[src/rtl/pkt_fifo_pkg.sv]
// Shared packet layout offsets and write-side FSM states for the packet FIFO.
package pkt_fifo_pkg;

    localparam int unsigned SRC_OFS   = 0;
    localparam int unsigned DST_OFS   = 1;
    localparam int unsigned SIZE_OFS  = 2;
    localparam int unsigned DATA_OFS  = 3;
    localparam int unsigned HDR_BYTES = 3;

    typedef enum logic [1:0] {
        W_FILL,
        W_CHECK,
        W_COMMIT
    } wstate_e;

endpackage

[src/rtl/pkt_fifo_mem.sv]
// DEPTH x WIDTH byte array: one write port, a head-byte read port and a
// second read port used for the size lookup and checksum walk.
module pkt_fifo_mem
    import pkt_fifo_pkg::*;
#(
    parameter int unsigned DEPTH     = 3,
    parameter int unsigned WIDTH     = 11,
    parameter int unsigned UWIDTH    = 8,
    parameter int unsigned PTR_SZ    = 2,
    parameter int unsigned PTR_IN_SZ = 4
) (
    input  logic                 clk1,
    input  logic                 we,
    input  logic [PTR_SZ-1:0]    wslot,
    input  logic [PTR_IN_SZ-1:0] wofs,
    input  logic [UWIDTH-1:0]    wdata,
    input  logic [PTR_SZ-1:0]    hslot,
    input  logic [PTR_IN_SZ-1:0] hofs,
    output logic [UWIDTH-1:0]    hbyte,
    input  logic [PTR_SZ-1:0]    cslot,
    input  logic [PTR_IN_SZ-1:0] cofs,
    output logic [UWIDTH-1:0]    cbyte
);

    logic [UWIDTH-1:0] mem [DEPTH][WIDTH];

    // Contents are intentionally not reset.
    always_ff @(posedge clk1) begin
        if (we) begin
            mem[wslot][wofs] <= wdata;
        end
    end

    assign hbyte = mem[hslot][hofs];
    assign cbyte = mem[cslot][cofs];

endmodule

[src/rtl/pkt_fifo_sync.sv]
// Single-clock packet FIFO with per-packet size validation and drop counting.
// Optional checksum validation is enabled by defining CRC_CHECK_EN.
module pkt_fifo_sync
    import pkt_fifo_pkg::*;
#(
    parameter int unsigned DEPTH     = 3,
    parameter int unsigned WIDTH     = 11,
    parameter int unsigned UWIDTH    = 8,
    parameter int unsigned PTR_SZ    = 2,
    parameter int unsigned PTR_IN_SZ = 4,
    parameter int unsigned CNT_SZ    = 8
) (
    input  logic                 clk1,
    input  logic                 rst,
    input  logic                 winc,
    input  logic [PTR_IN_SZ-1:0] waddr_in,
    input  logic [UWIDTH-1:0]    wdata,
    output logic                 wready,
    output logic                 wfull,
    output logic                 wovf,
    input  logic                 rinc,
    input  logic [PTR_IN_SZ-1:0] raddr_in,
    output logic [UWIDTH-1:0]    rdata,
    output logic                 rempty,
    output logic [PTR_SZ:0]      count,
    output logic [CNT_SZ-1:0]    drop_cnt
);

    localparam int unsigned CW       = PTR_SZ + 1;
    localparam int unsigned MAX_SIZE = WIDTH - HDR_BYTES - 1;

    wstate_e               state, state_n;
    logic [PTR_SZ-1:0]     wptr, rptr;
    logic                  commit, drop, ovf, pop, we, size_big;
    logic [PTR_IN_SZ-1:0]  cofs;
    logic [UWIDTH-1:0]     hbyte, cbyte;

    assign wready   = (state == W_FILL);
    assign wfull    = (count == CW'(DEPTH));
    assign rempty   = (count == '0);
    assign pop      = rinc && !rempty;
    assign we       = wready && (32'(waddr_in) < WIDTH);
    assign size_big = 32'(cbyte) > MAX_SIZE;

    pkt_fifo_mem #(
        .DEPTH    (DEPTH),
        .WIDTH    (WIDTH),
        .UWIDTH   (UWIDTH),
        .PTR_SZ   (PTR_SZ),
        .PTR_IN_SZ(PTR_IN_SZ)
    ) u_mem (
        .clk1 (clk1),
        .we   (we),
        .wslot(wptr),
        .wofs (waddr_in),
        .wdata(wdata),
        .hslot(rptr),
        .hofs (raddr_in),
        .hbyte(hbyte),
        .cslot(wptr),
        .cofs (cofs),
        .cbyte(cbyte)
    );

`ifdef CRC_CHECK_EN
    logic [PTR_IN_SZ-1:0] idx;
    logic [UWIDTH-1:0]    acc, size_q;
    logic                 last;

    assign last = (32'(idx) == 32'(size_q) + 32'(HDR_BYTES - 1));

    // size_q tracks the staged size byte while filling, so it holds the
    // validated size on entry to W_CHECK.
    always_ff @(posedge clk1) begin
        if (rst) begin
            idx    <= PTR_IN_SZ'(SRC_OFS);
            acc    <= '0;
            size_q <= '0;
        end else if (state == W_FILL) begin
            idx    <= PTR_IN_SZ'(SRC_OFS);
            acc    <= '0;
            size_q <= cbyte;
        end else if (state == W_CHECK) begin
            idx    <= idx + PTR_IN_SZ'(1);
            acc    <= acc ^ cbyte;
        end
    end

    always_comb begin
        cofs = PTR_IN_SZ'(SIZE_OFS);
        case (state)
            W_CHECK:  cofs = idx;
            W_COMMIT: cofs = PTR_IN_SZ'(32'(size_q) + DATA_OFS);
            default:  cofs = PTR_IN_SZ'(SIZE_OFS);
        endcase
    end
`else
    assign cofs = PTR_IN_SZ'(SIZE_OFS);
`endif

    always_comb begin
        state_n = state;
        commit  = 1'b0;
        drop    = 1'b0;
        ovf     = 1'b0;
        case (state)
            W_FILL: begin
                if (winc) begin
                    if (wfull) begin
                        ovf = 1'b1;
                    end else if (size_big) begin
                        drop = 1'b1;
                    end else begin
`ifdef CRC_CHECK_EN
                        state_n = W_CHECK;
`else
                        commit = 1'b1;
`endif
                    end
                end
            end
`ifdef CRC_CHECK_EN
            W_CHECK: begin
                if (last) begin
                    state_n = W_COMMIT;
                end
            end
            W_COMMIT: begin
                if (cbyte == acc) begin
                    commit = 1'b1;
                end else begin
                    drop = 1'b1;
                end
                state_n = W_FILL;
            end
`endif
            default: state_n = W_FILL;
        endcase
    end

    always_ff @(posedge clk1) begin
        if (rst) begin
            state <= W_FILL;
        end else begin
            state <= state_n;
        end
    end

    always_ff @(posedge clk1) begin
        if (rst) begin
            wptr     <= '0;
            rptr     <= '0;
            count    <= '0;
            drop_cnt <= '0;
            wovf     <= 1'b0;
            rdata    <= '0;
        end else begin
            wovf  <= ovf;
            count <= count + CW'(commit) - CW'(pop);
            if (commit) begin
                wptr <= (wptr == PTR_SZ'(DEPTH - 1)) ? '0 : wptr + PTR_SZ'(1);
            end
            if (pop) begin
                rptr <= (rptr == PTR_SZ'(DEPTH - 1)) ? '0 : rptr + PTR_SZ'(1);
            end
            if (drop && (drop_cnt != '1)) begin
                drop_cnt <= drop_cnt + CNT_SZ'(1);
            end
            if (rempty || (32'(raddr_in) >= WIDTH)) begin
                rdata <= '0;
            end else begin
                rdata <= hbyte;
            end
        end
    end

endmodule
[config.mk]
export PLATFORM = ihp-sg13g2
export DESIGN_NAME = pkt_fifo_sync
export DESIGN_NICKNAME = d
export VERILOG_FILES = /design/src/rtl/pkt_fifo_pkg.sv /design/src/rtl/pkt_fifo_mem.sv /design/src/rtl/pkt_fifo_sync.sv
export SDC_FILE = /design/constraint.sdc
export NUM_CORES = 1
export LEC_CHECK = 0
export BUFFER_PORTS_ARGS = -buffer_cell sg13g2_buf_4
export CORE_UTILIZATION = 25
export CTS_CLUSTER_SIZE = 6
export DETAILED_ROUTE_END_ITERATION = 12
export MAX_ROUTING_LAYER = Metal4
export PLACE_DENSITY = 0.42
export SLEW_MARGIN = 15
export SYNTH_ARGS = -nofsm -noshare
export SYNTH_HDL_FRONTEND = slang
export SYNTH_SLANG_ARGS = --single-unit
export TNS_END_PERCENT = 10
[constraint.sdc]
create_clock -name clk1 -period 1.3 [get_ports clk1]
set_input_delay 0.26 -clock clk1 [delete_from_list [all_inputs] [get_ports clk1]]
set_output_delay 0.26 -clock clk1 [all_outputs]
set_load 0.05 [all_outputs]
==> out/qor.csv, run 1 <==
metric,value,unit
post-synth-top-area-cell,dfrbpq_1,
run_status,finished with violations,
violations,setup timing,
seqCellArea,14300,µm²
clock.fmax,758,MHz
synth.avg_cell_area,24.3,µm²
cts_inserted_buffers,58,
setup_viol,3,
io_pins,43,
timing.critical_path.to,rdata[0],
cts_tree,built,
path_class,register to register,
ctsHoldBuffers,0,
nets,1548,
yosysWarnings,1,
clk_transition_reported_paths,0.02,ns
antenna_found_initial,0,
drv_fanout,0,
routed_via_density,5.68,
r2r_setup_slack,-0.02,ns
period_share,101,%
rsz0062_at_grt,yes,
reg2regPathDepth,9,
clockBufferDepth,3,
place_congestion,0.596,
relSlewSlack,88.3,%
drc,0,
drt_iter0_drc,301,
grt_max_degree,9,
timing.hold.ws,0.180,ns
h-tree-depth,3,
hold_viol,0,
period_minus_slack,1.32,ns
ys_ff_latch,292,
gr-total-overflow,0,
cts_root_buffer,buf_16,
fp.dieW,353,µm
worstMarginPinSlew,0.294,ns
netlist.area_leader.share,56.7,%
irDropWorstVdd,20.2,mV
nWellTaps,0,
crit_fanout,6,
clk_latency,0.29,ns
syn-cell-area,25200,µm²
fin_setup_tns,-0.0469,ns
ant_nets,0,
nFillCells,6246,
first_pass_iters,4,
start_util,25.3,%
mostFrequentLayoutCell,mux2_1,
maxCapViolCount,0,
critical_path_required,1.47,ns
rows,83,
reg2reg_to,rdata[0],
slew_violations,0,
die-area,124000,µm²
area_growth,29.3,%
synth_cell_type_count,34,
first_global_vias,9932,
grt_pass1_wl,78.6,mm
vias,8716,
power_density,907,nW/µm²
endpoint_kind,register,
grt_usage,7.99,%
layout_setup_ws,-0.0190,ns
critPathArrivalTime,1.49,ns
diodes,0,
skew,0.00509,ns
drive_gt1_share,15.4,%
io_buffers,41,
multiInputGateArea,9940,µm²
most-common-layout-cells,"313 x mux2_1, 293 x tiehi, 286 x dfrbpq_1",
die-height,353,µm
synth-seq-area-share,56.7,%
hold_path_class,input pin to register,
cts_sinks,292,
fp.coreArea,99500,µm²
synth.area.top_cells,"dfrbpq_1 57%, mux2_1 23%, mux4_1 6.7%, nand2_1 1.6%, buf_1 1.5%",
hpwlAfterDp,40.6,mm
wire_per_inst,35.1,µm
cp-start-kind,register,
wl,53.9,mm
synthesis.instances,1038,
power.leakage,4.43,µW
flip-flops by register name (all words and copies together) (netlist names), named ones only:
signal and flops:
u_mem.mem 264, drop_cnt 8, rdata 8, count 3, rptr 2, wptr 2, wovf 1
metal layers:
layer	wire length, µm	global-route usage (%)
Metal4	59	0
Metal3	27300	10.6
Metal5	0	-
Metal2	26600	12.7
through the flow:
| step | std cells | power (µW) | setup slack [ns] | util, % | area, µm² |
|---|---|---|---|---|---|
| 3_3_place_gp | 1460 | 19200 | -0.298 | 29.6 | 29400 |
| 3_5_place_dp | 1460 | 19200 | -0.290 | 29.6 | 29400 |
| 4_1_cts | 1527 | 29700 | -0.0900 | 32.6 | 32400 |
| 5_1_grt | 1534 | 30600 | -0.0898 | 32.8 | 32600 |
| 2_1_floorplan | 1330 | 18100 | 0.0143 | - | 27300 |
| 6_report | 1534 | 29600 | -0.0190 | 32.8 | 32600 |
critical path: stages, from the launching register on:
cell and delay (ns):
dfrbpq_1 0.18, buf_8 0.08, buf_16 0.07, buf_16 0.07, buf_1 0.06, nor2b_2 0.16
nand3_1 0.11, nand4_1 0.08, nand3_1 0.23, a21o_1 0.17
power by group:
| part | internal [µW] | switching (µW) |
|---|---|---|
| sequential | 15000 | 761 |
| clock | 7250 | 3170 |
| combinational | 2090 | 1260 |
worst min-delay path by stage:
stage	startpoint	to	depth (start not counted)
2_1_floorplan	u_mem.mem[2][3]	u_mem.mem[2][3]	2
3_3_place_gp	u_mem.mem[2][3]	u_mem.mem[2][3]	2
3_5_place_dp	u_mem.mem[2][3]	u_mem.mem[2][3]	2
4_1_cts	winc	wovf	3
5_1_grt	winc	wovf	3
6_report	winc	wovf	3
Yosys cell counts:
cell type,number
a21o_1,6
nor2_2,1
nand4_1,10
dfrbpq_1,292
and4_1,1
nor4_1,3
buf_1,52
inv_1,12
nand2_1,55
or2_1,1
and2_1,6
buf_2,41
a221oi_1,2
nor2b_2,1
nand2b_1,29
nor2b_1,18
nand3_1,31
nor2_1,31
buf_4,9
nor3_2,3
a22oi_1,11
or3_2,1
mux2_2,1
mux2_1,317
xnor2_1,1
tiehi,1
a21oi_1,13
nor3_1,14
o21ai_1,17
mux4_1,44
or3_1,7
nand3b_1,2
nor4_2,3
buf_8,2
cells by family (layout without fill, tap and decap cells):
kind of cell / after synthesis / count (layout) / synth area share (%)
compound gates: 49 / 49 / 1.97
xor+xnor: 1 / 1 / 0.0576
other cells: 1 / 293 / 0.0288
mux: 362 / 362 / 29.5
simple gates: 217 / 217 / 7.72
buf+inv: 116 / 320 / 3.94
flops: 292 / 292 / 56.7
area by class of cell:
type	count	area share (%)
Multi-Input combinational cell	629	30.5
Clock inverter	1	0.0223
Timing Repair Buffer	242	9.80
Clock buffer	65	9.04
Inverter	12	0.206
Tie cell	293	6.52
Sequential cell	292	43.9
repair_timing:
item / in CTS / in global routing
setup buffers: 1 / 7
gates resized for setup: 4 / 24
setup endpoints to repair: 6 / 20
pin swaps: 7 / 14
gates cloned: 0 / 0
No activity file was read; power rests on OpenSTA's default activity.
==> run 2: changes to the inputs <==
==> constraint.sdc (replaced) <==
create_clock -name clk1 -period 1.3 [get_ports clk1]
set_input_delay 0.13 -clock clk1 [delete_from_list [all_inputs] [get_ports clk1]]
set_output_delay 0.13 -clock clk1 [all_outputs]
set_load 0.05 [all_outputs]
==> run 2 against run 1 <==
Against the previous run:
- the run now ends clean
- fmax increased by 5.8%
- critical path type unchanged
- combinational power about the same
- non-clock buffer count fell by 9
- final cell count fell by 0.59%
- sequential cell count did not move
- largest cell class unchanged
==> out/qor.csv, run 2 (same netlist as run 1, synthesis figures left out) <==
metric,value,unit,change
antenna_found_initial,0,,unchanged
critPathArrivalTime,1.42,ns,-0.07 ns
fp.dieW,353,µm,unchanged
h-tree-depth,3,,unchanged
drive_gt1_share,14.5,%,-0.89 points
reg2reg_to,rdata[7],,
largest_register_ffs,264,,unchanged
relSlewSlack,86.9,%,-1.4 points
first_global_vias,9805,,-1.3%
skew,0.00751,ns,+0.00243 ns
reg2regPathDepth,7,,-2
seqCellArea,14300,µm²,about the same
whs_path_depth,2,,-1
worstMarginPinSlew,0.329,ns,+0.0348 ns
power_density,915,nW/µm²,+0.92%
most-common-layout-cells,"316 x mux2_1, 293 x tiehi, 289 x dfrbpq_1",,
cp_common_cell,mux2_1,,
path_class,register to register,,
fin_setup_tns,0,ns,+0.0469 ns
fp.coreArea,99500,µm²,unchanged
power.leakage,4.42,µW,-0.14%
mostFrequentLayoutCell,mux2_1,,
slew_violations,0,,unchanged
wire_per_inst,35.6,µm,+1.3%
crit_fanout,8,,+2
min_to,u_mem.mem[1][29],,
start_util,25.3,%,unchanged
critical_path_required,1.47,ns,about the same
setup_viol,0,,-3
cts_tree,built,,
maxCapViolCount,0,,unchanged
hold_path_class,input pin to register,,
diodes,0,,unchanged
endpoint_kind,register,,
run_status,"finished, final reports clean",,
cts_sinks,292,,unchanged
r2r_setup_slack,0.05,ns,+0.07 ns
area_growth,28.3,%,
period_minus_slack,1.25,ns,-0.0723 ns
io_pins,43,,unchanged
min-delay-start,wdata[5],,
cts_inserted_buffers,58,,unchanged
grt_pass1_wl,79.5,mm,+1.1%
multiInputGateArea,9950,µm²,about the same
rsz0062_at_grt,yes,,
clock.fmax,802,MHz,+5.8%
drc,0,,unchanged
routed_via_density,5.67,,-0.14%
grt_usage,8.06,%,+0.071 points
cp_top_family,multiplexers,,
drv_fanout,0,,unchanged
power.total,29600,µW,+0.14%
max_flop_register,u_mem.mem,,
hpwlAfterDp,40.5,mm,-0.40%
drt_iter0_drc,202,,-33%
critical_path.slowest_cell,mux4_1,,
ant_nets,0,,unchanged
clockBufferDepth,3,,unchanged
rows,83,,unchanged
die-height,353,µm,unchanged
slowest_delay,0.23,ns,about the same
period_share,95.9,%,-5.6 points
cts_root_buffer,buf_16,,
nets,1539,,-0.58%
cp.buffers_inverters,2,,-2
grt_max_degree,9,,unchanged
gr-total-overflow,0,,unchanged
irDropWorstVdd,8.84,mV,-56%
place_congestion,0.597,,+0.18%
clk_latency,0.29,ns,about the same
io_buffers,41,,unchanged
die-area,124000,µm²,unchanged
largestRegisters,"u_mem.mem (264), drop_cnt (8), rdata (8)",,
wl,54.3,mm,+0.66%
hold_viol,0,,unchanged
crit_chain,"buf_16, buf_8, mux4_1, mux2_1, mux2_1, nor2b_1, a21o_1",,
nFillCells,6340,,+1.5%
vias,8653,,-0.72%
cp-start-kind,register,,
first_pass_iters,4,,unchanged
clk_transition_reported_paths,0.02,ns,about the same
nWellTaps,0,,unchanged
==> run 2: repair_timing <==
action / CTS / global route
setup endpoints to repair: 9 / 21
hold buffers: 3 / 0
setup buffers: 1 / 1
gates resized for setup: 6 / 19
endpoints found under the hold margin: 6 / 0
pin swaps: 0 / 4
==> run 2: per-layer routing <==
| metal | wire length [µm] | part of all wire (%) | global-route usage, % | up-vias |
|---|---|---|---|---|
| Metal5 | 0 | 0 | - | - |
| Metal1 | - | - | - | 4676 |
| Metal3 | 27500 | 51 | 10.9 | 29 |
| Metal2 | 26600 | 49 | 12.6 | 3948 |
| Metal4 | 137 | 0.25 | 0 | 0 |
==> run 2: worst register-to-register path: cells and delay by family, from the launching register on <==
family | cells | stage delay, ns
muxes | 3 | 0.48
buffers and inverters | 2 | 0.20
AOI/OAI and AO/OA | 1 | 0.12
and+or+nand+nor | 1 | 0.11
DFF | 1 | 0.22
==> run 2: area by class of cell <==
class	count	share of cell area, %
clock buffers	65	9.11
tie cells	293	6.57
multi-input cells	629	30.8
clock inverters	1	0.0224
inverters	12	0.207
repair buffers	233	9.10
flip-flops and latches	292	44.2
==> run 2: worst max path at each step <==
stage                  start  slack [ns]        to  cells after the start
floorplan           count[2]        0.02  count[1]                      5
global placement    register       -0.03  rdata[2]                      7
detailed placement  register       -0.21  rdata[2]                      9
CTS                 register        0.01  rdata[2]                      9
global route        register       -0.02  rdata[2]                      7
finish              register        0.05  rdata[7]                      7
==> run 2: power by group <==
part	total (µW)	internal, µW	switching, µW
Combinational	3320	2100	1230
Sequential	15800	15000	762
Clock	10500	7250	3240
Total	29600	24400	5220
==> run 2: metrics by stage <==
stage / instance area [µm²] / util [%] / setup slack [ns] / hold WS (ns) / std cells
detailed placement: 29200 / 29.3 / -0.211 / 0.309 / 1454
CTS: 32200 / 32.4 / 0.0105 / 0.0566 / 1524
global placement: 29200 / 29.3 / -0.0256 / 0.309 / 1453
floorplan: 27300 / - / 0.0234 / 0.254 / 1330
global route: 32400 / 32.5 / -0.0156 / 0.0502 / 1525
finish: 32400 / 32.5 / 0.0533 / 0.0980 / 1525
==> run 3: changes to the inputs <==
Settings changed: ABC_AREA set to 1, BUFFER_PORTS_ARGS -buffer_cell sg13g2_buf_4 to -buffer_cell sg13g2_buf_1, CTS_CLUSTER_SIZE 6 to not set.
==> run 3 against run 2 <==
Against the previous run:
- the run now ends with setup timing unresolved
- final cell count up 39%
- die area increased by 2.8%
- via count is 37% higher
- critical path depth is 4 higher
- global-route usage is 0.80 points higher
- clock power down 21%
- register-to-register slack got worse by 0.11 ns
- clock skew fell by 0.0014 ns
- fmax decreased by 8.3%
- largest cell class unchanged
==> out/qor.csv, run 3 <==
metric,value,unit,change
endpoint_kind,register,,
drt_iter0_drc,510,,+150%
yosysMostFrequentCell,o21ai_1,,
die-area,128000,µm²,+2.8%
diodes,0,,unchanged
critical_path_required,1.46,ns,about the same
seqCellArea,14300,µm²,about the same
hold_viol,0,,unchanged
synth.avg_cell_area,16.5,µm²,-32%
hpwlAfterDp,49.0,mm,+21%
clock.fmax,735,MHz,-8.3%
place_congestion,0.602,,+0.85%
largestRegisters,"u_mem.mem (264), drop_cnt (8), rdata (8)",,
clk_latency,0.28,ns,about the same
yosysWarnings,1,,unchanged
nWellTaps,0,,unchanged
synth_comb_area_leader,simple AND/OR/NAND/NOR gates,,
post-synth-top-area-cell,dfrbpq_1,,
post-place-ws,-0.312,ns,-0.101 ns
rows,84,,+1.2%
run_status,finished with violations,,
max_flop_register,u_mem.mem,,
routed-wl-metal3,30.9,mm,+12%
min-delay-start,wdata[5],,
grt_usage,8.87,%,+0.80 points
synth_common_cells,"349 x o21ai_1, 292 x dfrbpq_1, 287 x nand2_1",,
drc,0,,unchanged
synthesis.instances,1578,,+52%
routed_via_density,5.59,,-1.6%
netlist.area_leader.share,55.0,%,-1.7 points
period_share,105,%,+8.7 points
setup_viol,8,,+8
relSlewSlack,83.0,%,-3.9 points
fp.dieW,357,µm,+1.4%
io_pins,43,,unchanged
period_minus_slack,1.36,ns,+0.113 ns
synth.area.top_cells,"dfrbpq_1 55%, o21ai_1 12%, nand2_1 8.0%, a21oi_1 4.0%, nand2b_1 2.7%",,
wire_per_inst,29.8,µm,-16%
mostFrequentLayoutCell,o21ai_1,,
vias,11800,,+37%
ys_ff_latch,292,,unchanged
grt_pass1_wl,91.8,mm,+15%
hold_path_class,input pin to register,,
power.leakage,4.53,µW,+2.4%
die-height,357,µm,+1.4%
wl_metal4,783,µm,+470%
fin_util,31.6,%,-0.94 points
synthSimpleGateAreaFrac,18.7,%,+11 points
rsz0062_at_grt,yes,,
multiInputGateArea,9820,µm²,-1.3%
power_density,1050,nW/µm²,+15%
skew,0.00613,ns,-0.00138 ns
h-tree-depth,3,,unchanged
layout_setup_ws,-0.0596,ns,-0.113 ns
slew_violations,0,,unchanged
cts_tree,built,,
synth_compound_area_share,18.0,%,+16 points
grt_max_degree,9,,unchanged
muxShareOfSynthArea,0.419,%,-29 points
path_class,register to register,,
most-common-layout-cells,"349 x o21ai_1, 293 x tiehi, 288 x dfrbpq_1",,
cts_inserted_buffers,46,,-21%
start_util,25.4,%,+0.087 points
wl_metal2,31.3,mm,+18%
wl,63.0,mm,+16%
ant_nets,0,,unchanged
nFillCells,6836,,+7.8%
critPathArrivalTime,1.51,ns,+0.09 ns
crit_fanout,8,,unchanged
synth-main-ff-cell,dfrbpq_1,,
worstMarginPinSlew,0.426,ns,+0.0975 ns
cts_root_buffer,buf_16,,
violations,setup timing,,
gr-total-overflow,0,,unchanged
fin_setup_tns,-0.254,ns,-0.254 ns
stdcell_area,32300,µm²,-0.24%
first_global_vias,12300,,+26%
maxCapViolCount,0,,unchanged
irDropWorstVdd,18.9,mV,+110%
drv_fanout,0,,unchanged
place_area,29700,µm²,+1.7%
synth-seq-area-share,55.0,%,-1.7 points
fp.coreArea,102000,µm²,+2.7%
clockBufferDepth,3,,unchanged
largest_register_ffs,264,,unchanged
cts_sinks,292,,unchanged
first_pass_iters,4,,unchanged
area_growth,24.2,%,
synth_xor_area_share,0.168,%,+0.11 points
antenna_found_initial,0,,unchanged
nets,2133,,+39%
drive_gt1_share,14.1,%,-0.35 points
clk_transition_reported_paths,0.03,ns,about the same
syn-cell-area,26000,µm²,+3.1%
cp-start-kind,register,,
synth_cell_type_count,36,,+5.9%
io_buffers,41,,unchanged
run 3: cell count changes in the layout (fill, tap and decap cells not counted), moves of 48 or more:
cell / delta
o21ai_1: +332
mux2_1: -310
nand2_1: +230
a21oi_1: +87
buf_1: +77
inv_1: +64
buf_4: -48
nand2_2: +48
run 3: routing by layer:
| layer | GRT usage, % | up-vias | part of all wire, % |
|---|---|---|---|
| Metal5 | - | - | 0 |
| Metal4 | 0 | 0 | 1.2 |
| Metal3 | 11.7 | 135 | 49 |
| Metal2 | 14.2 | 5375 | 50 |
| Metal1 | - | 6304 | - |
run 3: worst paths after layout:
check                           depth (start not counted)  slack, ns               end
worst max-delay path                                   11      -0.06          rdata[4]
worst min-delay path                                    3       0.06  u_mem.mem[2][85]
worst min register to register                          2       0.29  u_mem.mem[0][40]
worst max register to register                         11      -0.06          rdata[4]
run 3: critical path: stages, from the launching register on:
cell and delay [ns]:
dfrbpq_2 0.22, buf_8 0.11, buf_8 0.08, buf_8 0.09
buf_1 0.08, a21oi_2 0.07, o21ai_1 0.10, a21oi_2 0.12
nand2b_1 0.11, nand3_1 0.08, a21o_1 0.12, a21oi_1 0.06
run 3: cell families (layout without fill, tap and decap cells):
logic type,Yosys count,after routing
DFF,292,292
other,1,293
and+or+nand+nor,571,571
buffers and inverters,203,448
AOI/OAI and AO/OA,502,502
xor gates and xnor gates,3,3
muxes,6,6
run 3: timing repair:
action | in CTS | in global routing
setup buffers | 7 | 0
gates resized for setup | 25 | 21
gates cloned | 0 | 0
endpoints found under the hold margin | 2 | 0
pin swaps | 10 | 17
hold buffers | 2 | 0
setup endpoints to repair | 8 | 10
run 3: cell type report:
type	instances	area share (%)
multi-input combinational	1082	30.4
clock buffer	49	6.89
tie	293	6.59
timing repair buffer	309	10.1
clock inverter	1	0.0337
inverter	89	1.66
sequential	292	44.3
run 3: metrics by stage:
stage	hold WS [ns]	instances	total power [µW]
floorplan	0.226	1870	22600
detailed placement	0.279	2056	25400
finish	0.0591	2115	33900
global route	0.0233	2115	35500
CTS	0.00485	2115	34000
global placement	0.276	2054	25300
run 3: power by group:
group / switching, µW / total (µW) / internal, µW
logic: 4120 / 7140 / 3020
registers: 1320 / 18400 / 17100
clock network: 2840 / 8330 / 5490
total: 8280 / 33900 / 25600
